===== src/rtl/fifo_wr_arbiter_if.sv =====
// Bundle of the two producer streams, the FIFO write port and the debug outputs
// of the packet-atomic FIFO write arbiter.
interface fifo_wr_arbiter_if #(
    parameter int CNT_W = 16
);
    logic [7:0]       s0_data;
    logic             s0_valid;
    logic             s0_last;
    logic             s0_ready;
    logic [7:0]       s1_data;
    logic             s1_valid;
    logic             s1_last;
    logic             s1_ready;
    logic [7:0]       fifo_din;
    logic             fifo_wr_en;
    logic             fifo_full;
    logic [1:0]       grant;
    logic             len_err;
    logic [CNT_W-1:0] s0_pkts;
    logic [CNT_W-1:0] s1_pkts;

    // master: the arbiter itself
    modport master (
        input  s0_data, s0_valid, s0_last,
        input  s1_data, s1_valid, s1_last,
        input  fifo_full,
        output s0_ready, s1_ready,
        output fifo_din, fifo_wr_en,
        output grant, len_err, s0_pkts, s1_pkts
    );

    // slave: the producers, the FIFO and any debug observer
    modport slave (
        output s0_data, s0_valid, s0_last,
        output s1_data, s1_valid, s1_last,
        output fifo_full,
        input  s0_ready, s1_ready,
        input  fifo_din, fifo_wr_en,
        input  grant, len_err, s0_pkts, s1_pkts
    );
endinterface


===== src/rtl/fifo_wr_arbiter.sv =====
// Packet-atomic round-robin arbiter sharing one byte-FIFO write port between two
// sources, with a packet length cap and saturating per-source packet counters.
module fifo_wr_arbiter #(
    parameter int MAX_PKT = 64,
    parameter int CNT_W   = 16
) (
    input  logic                 clk,
    input  logic                 srst,
    fifo_wr_arbiter_if.master    bus
);
    localparam logic [1:0] IDLE   = 2'd0;
    localparam logic [1:0] GRANT0 = 2'd1;
    localparam logic [1:0] GRANT1 = 2'd2;
    localparam logic [7:0] BEAT_CAP = 8'(MAX_PKT - 1);

    logic [1:0]       state_reg, state_next;
    logic             rr_last_reg;
    logic [7:0]       beat_cnt_reg;
    logic             len_err_reg;

    logic [7:0]       src_data  [2];
    logic [1:0]       src_valid;
    logic [1:0]       src_last;
    logic [1:0]       src_ready;
    logic [CNT_W-1:0] pkts      [2];

    logic             active;
    logic             sel;
    logic             xfer;
    logic             eop;

    assign src_data[0] = bus.s0_data;
    assign src_data[1] = bus.s1_data;
    assign src_valid   = {bus.s1_valid, bus.s0_valid};
    assign src_last    = {bus.s1_last,  bus.s0_last};

    assign active = (state_reg == GRANT0) || (state_reg == GRANT1);
    assign sel    = (state_reg == GRANT1);
    assign xfer   = active && src_valid[sel] && !bus.fifo_full;
    // A packet closes on its own last byte or when the cap is reached.
    assign eop    = xfer && (src_last[sel] || (beat_cnt_reg == BEAT_CAP));

    always_comb begin
        state_next = state_reg;
        case (state_reg)
            IDLE: begin
                if (src_valid[0] && src_valid[1]) begin
                    state_next = rr_last_reg ? GRANT0 : GRANT1;
                end else if (src_valid[0]) begin
                    state_next = GRANT0;
                end else if (src_valid[1]) begin
                    state_next = GRANT1;
                end
            end
            GRANT0, GRANT1: begin
                if (eop) begin
                    state_next = IDLE;
                end
            end
            default: state_next = IDLE;
        endcase
    end

    always_ff @(posedge clk) begin
        if (srst) begin
            state_reg    <= IDLE;
            rr_last_reg  <= 1'b1;
            beat_cnt_reg <= 8'd0;
            len_err_reg  <= 1'b0;
        end else begin
            state_reg <= state_next;
            if (eop) begin
                beat_cnt_reg <= 8'd0;
                rr_last_reg  <= sel;
                if (!src_last[sel]) begin
                    len_err_reg <= 1'b1;
                end
            end else if (xfer) begin
                beat_cnt_reg <= beat_cnt_reg + 8'd1;
            end
        end
    end

    generate
        for (genvar gi = 0; gi < 2; gi++) begin : gen_src
            localparam logic [1:0] OWN_STATE = (gi == 0) ? GRANT0 : GRANT1;
            logic [CNT_W-1:0] cnt_reg;

            assign src_ready[gi] = (state_reg == OWN_STATE) && !bus.fifo_full;
            assign pkts[gi]      = cnt_reg;

            always_ff @(posedge clk) begin
                if (srst) begin
                    cnt_reg <= '0;
                end else if (eop && (sel == 1'(gi)) && !(&cnt_reg)) begin
                    cnt_reg <= cnt_reg + 1'b1;
                end
            end
        end
    endgenerate

    assign bus.s0_ready   = src_ready[0];
    assign bus.s1_ready   = src_ready[1];
    assign bus.fifo_wr_en = xfer;
    assign bus.fifo_din   = active ? src_data[sel] : 8'h00;
    assign bus.grant      = {state_reg == GRANT1, state_reg == GRANT0};
    assign bus.len_err    = len_err_reg;
    assign bus.s0_pkts    = pkts[0];
    assign bus.s1_pkts    = pkts[1];
endmodule


===== src/flat_wrapper.sv =====
// flat-port wrapper written by rule: the top's interface ports become plain ports
module fifo_wr_arbiter_flat 
#(
    parameter int MAX_PKT = 64,
    parameter int CNT_W   = 16
)
  (clk, srst, bus_s0_data, bus_s0_valid, bus_s0_last, bus_s1_data, bus_s1_valid, bus_s1_last, bus_fifo_full, bus_s0_ready, bus_s1_ready, bus_fifo_din, bus_fifo_wr_en, bus_grant, bus_len_err, bus_s0_pkts, bus_s1_pkts);
  fifo_wr_arbiter_if #(.CNT_W(CNT_W)) bus_i ();
  input  logic clk;
  input  logic srst;
  input wire logic [$bits(bus_i.s0_data)-1:0] bus_s0_data;
  input wire logic [$bits(bus_i.s0_valid)-1:0] bus_s0_valid;
  input wire logic [$bits(bus_i.s0_last)-1:0] bus_s0_last;
  input wire logic [$bits(bus_i.s1_data)-1:0] bus_s1_data;
  input wire logic [$bits(bus_i.s1_valid)-1:0] bus_s1_valid;
  input wire logic [$bits(bus_i.s1_last)-1:0] bus_s1_last;
  input wire logic [$bits(bus_i.fifo_full)-1:0] bus_fifo_full;
  output wire logic [$bits(bus_i.s0_ready)-1:0] bus_s0_ready;
  output wire logic [$bits(bus_i.s1_ready)-1:0] bus_s1_ready;
  output wire logic [$bits(bus_i.fifo_din)-1:0] bus_fifo_din;
  output wire logic [$bits(bus_i.fifo_wr_en)-1:0] bus_fifo_wr_en;
  output wire logic [$bits(bus_i.grant)-1:0] bus_grant;
  output wire logic [$bits(bus_i.len_err)-1:0] bus_len_err;
  output wire logic [$bits(bus_i.s0_pkts)-1:0] bus_s0_pkts;
  output wire logic [$bits(bus_i.s1_pkts)-1:0] bus_s1_pkts;
  assign bus_i.s0_data = bus_s0_data;
  assign bus_i.s0_valid = bus_s0_valid;
  assign bus_i.s0_last = bus_s0_last;
  assign bus_i.s1_data = bus_s1_data;
  assign bus_i.s1_valid = bus_s1_valid;
  assign bus_i.s1_last = bus_s1_last;
  assign bus_i.fifo_full = bus_fifo_full;
  assign bus_s0_ready = bus_i.s0_ready;
  assign bus_s1_ready = bus_i.s1_ready;
  assign bus_fifo_din = bus_i.fifo_din;
  assign bus_fifo_wr_en = bus_i.fifo_wr_en;
  assign bus_grant = bus_i.grant;
  assign bus_len_err = bus_i.len_err;
  assign bus_s0_pkts = bus_i.s0_pkts;
  assign bus_s1_pkts = bus_i.s1_pkts;
  fifo_wr_arbiter #(.MAX_PKT(MAX_PKT), .CNT_W(CNT_W)) u_core (.clk(clk), .srst(srst), .bus(bus_i));
endmodule

===== config.mk =====
export PLATFORM = ihp-sg13g2
export DESIGN_NAME = fifo_wr_arbiter_flat
export DESIGN_NICKNAME = d
export VERILOG_FILES = /design/src/rtl/fifo_wr_arbiter_if.sv /design/src/rtl/fifo_wr_arbiter.sv /design/src/flat_wrapper.sv
export SDC_FILE = /design/constraint.sdc
export NUM_CORES = 1
export LEC_CHECK = 0
export BUFFER_PORTS_ARGS = -buffer_cell sg13g2_buf_1
export CAP_MARGIN = 5
export CORE_AREA = 30 30 100 171
export CTS_CLUSTER_DIAMETER = 50
export DETAILED_ROUTE_END_ITERATION = 6
export DIE_AREA = 0 0 130 201
export HOLD_SLACK_MARGIN = 0.12
export PLACE_DENSITY = 0.74
export SYNTH_ARGS = -nofsm -noshare
export SYNTH_HDL_FRONTEND = slang
export SYNTH_SLANG_ARGS = --single-unit

===== constraint.sdc =====
create_clock -name clk -period 3.6 [get_ports clk]
set_input_delay 0.18 -clock clk [delete_from_list [all_inputs] [get_ports clk]]
set_output_delay 0.18 -clock clk [all_outputs]
set_load 0.02 [all_outputs]

==> results of run 1 <==
-- per-layer routing --
layer,vias to the layer above,GRT usage [%],part of all wire [%]
Metal1,1282,-,-
Metal2,1058,14.2,51
Metal3,56,8.79,47
Metal4,0,0,1.7
Metal5,-,0,0
-- cell type report --
cell class                 instances  area share [%]
sequential                        44            37.7
inverter                          29            2.76
clock buffer                       9            3.71
tie                               44            5.59
timing repair buffer              80            10.2
multi-input combinational        217            39.7
clock inverter                     4           0.381
-- Yosys cell counts, types with 11 or more instances --
library cell	number	area [um2]
sg13g2_a21oi_1	14	127
sg13g2_buf_1	11	79.8
sg13g2_dfrbpq_1	44	2160
sg13g2_inv_1	29	158
sg13g2_mux2_1	20	363
sg13g2_nand2_1	16	116
sg13g2_nand3_1	14	127
sg13g2_nor2_1	42	305
sg13g2_nor2b_1	19	172
sg13g2_nor3_1	19	172
-- cells by family after synthesis --
kind of cell | share of synthesized area (%)
AO/OA/AOI/OAI | 9.11
XOR/XNOR | 3.10
buffers and inverters | 5.28
flip-flops | 46.1
multiplexers | 7.76
other | 0.155
AND/OR/NAND/NOR | 28.5
-- through the flow --
step	total power, mW	cell area [um2]	hold slack [ns]	utilization [%]
floorplan	0.714	4990	0.293	-
global placement	0.735	5480	0.313	56.3
detailed placement	0.737	5480	0.324	56.3
CTS	1.05	5720	0.160	58.7
global route	1.08	5720	0.167	58.7
finish	1.04	5720	0.168	58.7
-- worst paths after layout --
check | endpoint | slack, ns | depth (start not counted)
worst max register to register | u_core.bus.s0_pkts[7]$_SDFFE_PP0P_ | 1.85 | 5
worst min register to register | u_core.bus.s1_pkts[15]$_SDFFE_PP0P_ | 0.33 | 2
worst max-delay path | u_core.bus.s0_pkts[7]$_SDFFE_PP0P_ | 1.85 | 5
worst min-delay path | u_core.bus.len_err$_SDFFE_PP0P_ | 0.17 | 2
-- worst max-delay path, stage by stage, from the launching register on --
cell	delay, ns
sg13g2_dfrbpq_1	0.23
sg13g2_nand4_1	0.27
sg13g2_or4_1	0.33
sg13g2_a221oi_1	0.47
sg13g2_nand3_1	0.18
sg13g2_mux2_1	0.16
-- report_power, final --
part / total (mW) / internal (mW) / switching (mW)
logic: 0.0637 / 0.0203 / 0.0434
registers: 0.668 / 0.665 / 0.00323
clock network: 0.312 / 0.187 / 0.125
total: 1.04 / 0.872 / 0.172
==> metrics.md, run 1 <==
| Metric | Value |
|---|---|
| Overall die height | 201 um |
| Critical setup path kind | reg2reg |
| Overall die area | 26100 um2 |
| Longest Clk Path Bufs | 2 |
| Filler cell count | 563 |
| Most used flip-flop cell after synthesis | sg13g2_dfrbpq_1 |
| Placeable core region | 9730 um2 |
| Clock edge transition at the registers on the reported setup and hold paths | 0.03 ns |
| Fmax achieved | 571 MHz |
| Class of the worst hold path | in2reg |
| Total via count after detailed routing | 2396 |
| Layout Cells excl Fill | 427 |
| Critical path required time | 3.66 ns |
| Post-synth cell types | 29 |
| Placed Instances | 414 |
| Startpoint of the most critical hold path | srst |
| Power density relative to cell area | 183 nW/um2 |
| Leakage power | 267 nW |
| Setup repair after global routing missed its margin | false |
| Commonest non-fill, non-tap cell in the layout | sg13g2_buf_1 |
| Final wirelength | 9930 um |
| H-tree depth reported by CTS | 3 |
| Number of well taps | 0 |
| Area growth syn-to-layout | 22.2% |
| Endpoints failing hold | 0 |
| Worst slew margin relative to its limit | 79.9% |
| Overall die width | 130 um |
| Inserted Diodes | 0 |
| Highest-count cells in the layout ignoring fill and taps | sg13g2_buf_1, sg13g2_dfrbpq_1, sg13g2_tiehi |
| Flip-flop and latch count after synthesis | 44 |
| Post-synth design cell area | 4680 um2 |
| Post-Syn Area per Cell | 15.4 um2 |
| CTS tree | built |
| Total number of nets in the final design | 448 |
| Result of the run | finished, final reports clean |
| Rows | 37 |
| Via density | 5.61 |
| Total clock sinks | 44 |
| Measured slew at the worst slew-check pin | 0.505 ns |
| Final cycle utilization of the critical path | 48.6% |
| Startpoint type of the worst setup path | flip-flop |
| CTS-repair resized insts | 0 |
| Setup-failing EPs final | 0 |
| Antenna violation net count after detailed routing | 0 |
| Initial core utilization | 48.1% |
| Number of placed I/O pins | 69 |
| Worst VDD drop | 2.60 mV |
| Minimum setup slack in the final design | 1.85 ns |
| Global Route Usage Sum | 5.56% |
| Metal4 wire length | 168 um |
| Share of post-route cells with drive strength above 1 | 2.34% |
| Number of port buffers | 68 |
| Routed wire per std cell | 23.3 um |
| Largest net degree at the start of global routing | 9 |
| Number of buffers created by CTS | 9 |
| Final worst clock skew | 0.00308 ns |
| Slew Limit Fails | 0 |
| First-pass GRT wire length | 16100 um |
| Crit path arrival time | 1.81 ns |
| Pins over their fanout limit | 0 |
| HPWL after detailed placement | 8210 um |
| Drt pass-1 iters | 4 |
| Metal2 wire length | 5080 um |
| DRC violation count after routing | 0 |
| Number of global-route vias before repair | 2423 |
| Maximum fanout encountered on the critical timing path | 8 |
| Routability congestion estimate from global placement | 0.610 |
| Drt initial violations | 133 |
| Root buffer cell | sg13g2_buf_8 |
| Global route total overflow | 0 |
| Number of buffers inserted for hold repair after clock tree synthesis | 0 |
| Worst R2R Start | u_core.beat_cnt_reg[0]$_SDFFE_PP0P_ |
| Setup Total Neg Slack | 0 ns |
| Combined area of the multi-input logic cells | 2270 um2 |
| Count of warnings emitted by yosys | 1 |
| Worst slack at placement | 1.90 ns |
| Post-synthesis sequential area ratio | 46.1% |
| Maxcap violations | 0 |
| Sum of Metal3 wire segment lengths after detailed routing | 4680 um |
| Setup bufs post-CTS | 0 |
| Reg area | 2160 um2 |
| Clock insertion delay at the later pin of the skew report | 0.17 ns |
| Endpoint class of the critical path | flip-flop |
| Number of antenna violations at the first check in global routing | 0 |
| Final critical delay including setup and external delays | 1.75 ns |
| Number of instances in the synthesized netlist | 303 |
| Beginning of the critical path | u_core.beat_cnt_reg[0]$_SDFFE_PP0P_ |
No activity file was read; power rests on OpenSTA's default activity.
==> run 2, diff against run 1 <==
clock period = 1.8 ns   (was 3.6 ns; I/O delays follow)
==> run 2 against run 1 <==
Effect of this change: non-clock buffer count rose by 5; final cell count rose by 1.2%; critical path depth rose by 1; wire length rose by 0.70%; register-to-register slack got worse by 1.6 ns; power rose by 100%; global-route usage fell by 0.088 points; sequential share of layout area fell by 0.29 points; via count fell by 0.17%; final area rose by 0.76%; sequential cell count did not move; largest cell class unchanged.
==> metrics.md, run 2 (synthesis results as in run 1) <==
| Metric | Value |
|---|---|
| WHS | 0.156 ns (-0.0115 ns) |
| Worst slack at placement | 0.169 ns (-1.73 ns) |
| Total number of nets in the final design | 453 (+1.1%) |
| Power density relative to cell area | 363 nW/um2 (+99%) |
| Routability congestion estimate from global placement | 0.609 (-0.23%) |
| Overall die area | 26100 um2 (unchanged) |
| Number of global-route vias before repair | 2363 (-2.5%) |
| Cell area after layout | 5760 um2 (+0.76%) |
| Number of placed I/O pins | 69 (unchanged) |
| Drt pass-1 iters | 4 (unchanged) |
| Highest-count cells in the layout ignoring fill and taps | sg13g2_buf_1, sg13g2_dfrbpq_1, sg13g2_tiehi |
| Rows | 37 (unchanged) |
| Leakage power | 264 nW (-1.2%) |
| Number of buffers inserted for hold repair after clock tree synthesis | 0 (unchanged) |
| Number of well taps | 0 (unchanged) |
| Final critical delay including setup and external delays | 1.57 ns (-0.178 ns) |
| Drt initial violations | 107 (-20%) |
| Placeable core region | 9730 um2 (unchanged) |
| Final cycle utilization of the critical path | 87.4% (+39 points) |
| Relative contribution of sequential cells to total power | 63.9% (about the same) |
| Total net switching power | 346 uW (+100%) |
| Via density | 5.54 (-1.3%) |
| Number of port buffers | 68 (unchanged) |
| Result of the run | finished, final reports clean |
| Pins over their fanout limit | 0 (unchanged) |
| Critical path cell sequence | nand4_1 > or4_1 > a221oi_1 > buf_1 > nand3_1 > mux2_1 |
| Minimum setup slack in the final design | 0.227 ns (-1.62 ns) |
| Longest Clk Path Bufs | 2 (unchanged) |
| First-pass GRT wire length | 15900 um (-1.2%) |
| Global Route Usage Sum | 5.47% (-0.088 points) |
| Root buffer cell | sg13g2_buf_8 |
| CTS tree | built |
| Antenna violation net count after detailed routing | 0 (unchanged) |
| Global route total overflow | 0 (unchanged) |
| HPWL after detailed placement | 8300 um (+1.1%) |
| Critical path buffers and inverters | 1 (+1) |
| Setup bufs post-CTS | 0 (unchanged) |
| Placed Area | 5510 um2 (+0.53%) |
| DRC violation count after routing | 0 (unchanged) |
| Crit path arrival time | 1.63 ns (-0.18 ns) |
| Crit path max-delay cell type | sg13g2_or4_1 |
| Final worst clock skew | 0.00462 ns (+0.00154 ns) |
| Share of post-route cells with drive strength above 1 | 2.55% (+0.20 points) |
| Number of buffers created by CTS | 9 (unchanged) |
| Share of total power in the clock network | 30.0% (about the same) |
| Fmax achieved | 636 MHz (+11%) |
| Setup-failing EPs final | 0 (unchanged) |
| Number of antenna violations at the first check in global routing | 0 (unchanged) |
| Share of total power in combinational logic | 6.1% (about the same) |
| Worst slew margin relative to its limit | 86.9% (+7.0 points) |
| Net switching share of the total power | 16.6% (+0.12 points) |
| Critical path required time | 1.86 ns (-1.80 ns) |
| Routed wire per std cell | 23.1 um (-0.46%) |
| CTS-repair resized insts | 0 (unchanged) |
| Class of the worst hold path | in2reg |
| H-tree depth reported by CTS | 3 (unchanged) |
| Clock edge transition at the registers on the reported setup and hold paths | 0.03 ns (about the same) |
| Measured slew at the worst slew-check pin | 0.329 ns (-0.176 ns) |
| Setup Total Neg Slack | 0 ns (unchanged) |
| Layout Cells excl Fill | 432 (+1.2%) |
| Clock insertion delay at the later pin of the skew report | 0.17 ns (about the same) |
| Largest net degree at the start of global routing | 9 (unchanged) |
| Inserted Diodes | 0 (unchanged) |
| Overall die height | 201 um (unchanged) |
| Area growth syn-to-layout | 23.1% |
| Cell internal power dissipation | 1.75 mW (+100%) |
| Overall die width | 130 um (unchanged) |
| Endpoint class of the critical path | flip-flop |
| Startpoint type of the worst setup path | flip-flop |
| Maxcap violations | 0 (unchanged) |
| Critical setup path kind | reg2reg |
| Worst VDD drop | 5.78 mV (+120%) |
| Largest delay contributor family on the critical path | simple AND/OR/NAND/NOR gates |
| Placed Instances | 418 (+0.97%) |
| Maximum fanout encountered on the critical timing path | 8 (unchanged) |
| Slowest Stage Delay on Critical Path | 0.33 ns (-0.14 ns) |
| Final wirelength | 10000 um (+0.70%) |
| Commonest non-fill, non-tap cell in the layout | sg13g2_buf_1 |
| Endpoints failing hold | 0 (unchanged) |
| Slew Limit Fails | 0 (unchanged) |
| Total clock sinks | 44 (unchanged) |
| Total via count after detailed routing | 2392 (-0.17%) |
| Setup repair after global routing missed its margin | false |
| Initial core utilization | 48.1% (unchanged) |
==> run 2: cell type report <==
| class | count | area [um2] |
|---|---|---|
| fill | 560 | 3980 |
| multi-input combinational | 217 | 2270 |
| sequential | 44 | 2160 |
| timing repair buffer | 85 | 624 |
| tie | 44 | 319 |
| clock buffer | 9 | 212 |
| inverter | 29 | 158 |
| clock inverter | 4 | 21.8 |
==> run 2: per-stage QoR <==
| step | total power, mW | utilization [%] |
|---|---|---|
| 6_report | 2.09 | 59.2 |
| 4_1_cts | 2.11 | 59.0 |
| 3_5_place_dp | 1.47 | 56.6 |
| 3_3_place_gp | 1.47 | 56.6 |
| 2_1_floorplan | 1.43 | - |
| 5_1_grt | 2.17 | 59.2 |
==> run 2: worst paths after layout <==
| kind | from | endpoint | slack, ns | cells past startpoint |
|---|---|---|---|---|
| setup / recovery | u_core.beat_cnt_reg[2]$_SDFFE_PP0P_ | u_core.bus.s0_pkts[7]$_SDFFE_PP0P_ | 0.23 | 6 |
| setup reg to reg | u_core.beat_cnt_reg[2]$_SDFFE_PP0P_ | u_core.bus.s0_pkts[7]$_SDFFE_PP0P_ | 0.23 | 6 |
| hold / removal | srst | u_core.bus.len_err$_SDFFE_PP0P_ | 0.16 | 2 |
| hold reg to reg | u_core.bus.s1_pkts[15]$_SDFFE_PP0P_ | u_core.bus.s1_pkts[15]$_SDFFE_PP0P_ | 0.32 | 2 |
==> run 2: per-layer routing <==
metal   track usage, %  routed length [um]  vias up
Metal1               -                   -     1296
Metal2            14.0                5120     1038
Metal3            8.64                4660       56
Metal4               0                 221        2
Metal5               0                   2        -
==> run 2: power groups by stage <==
stage / sequential [mW] / clock (mW) / combinational [mW]
2_1_floorplan: 1.35 / 0 / 0.0796
3_3_place_gp: 1.35 / 0 / 0.123
3_5_place_dp: 1.35 / 0 / 0.126
4_1_cts: 1.34 / 0.644 / 0.127
5_1_grt: 1.34 / 0.688 / 0.143
6_report: 1.34 / 0.627 / 0.128
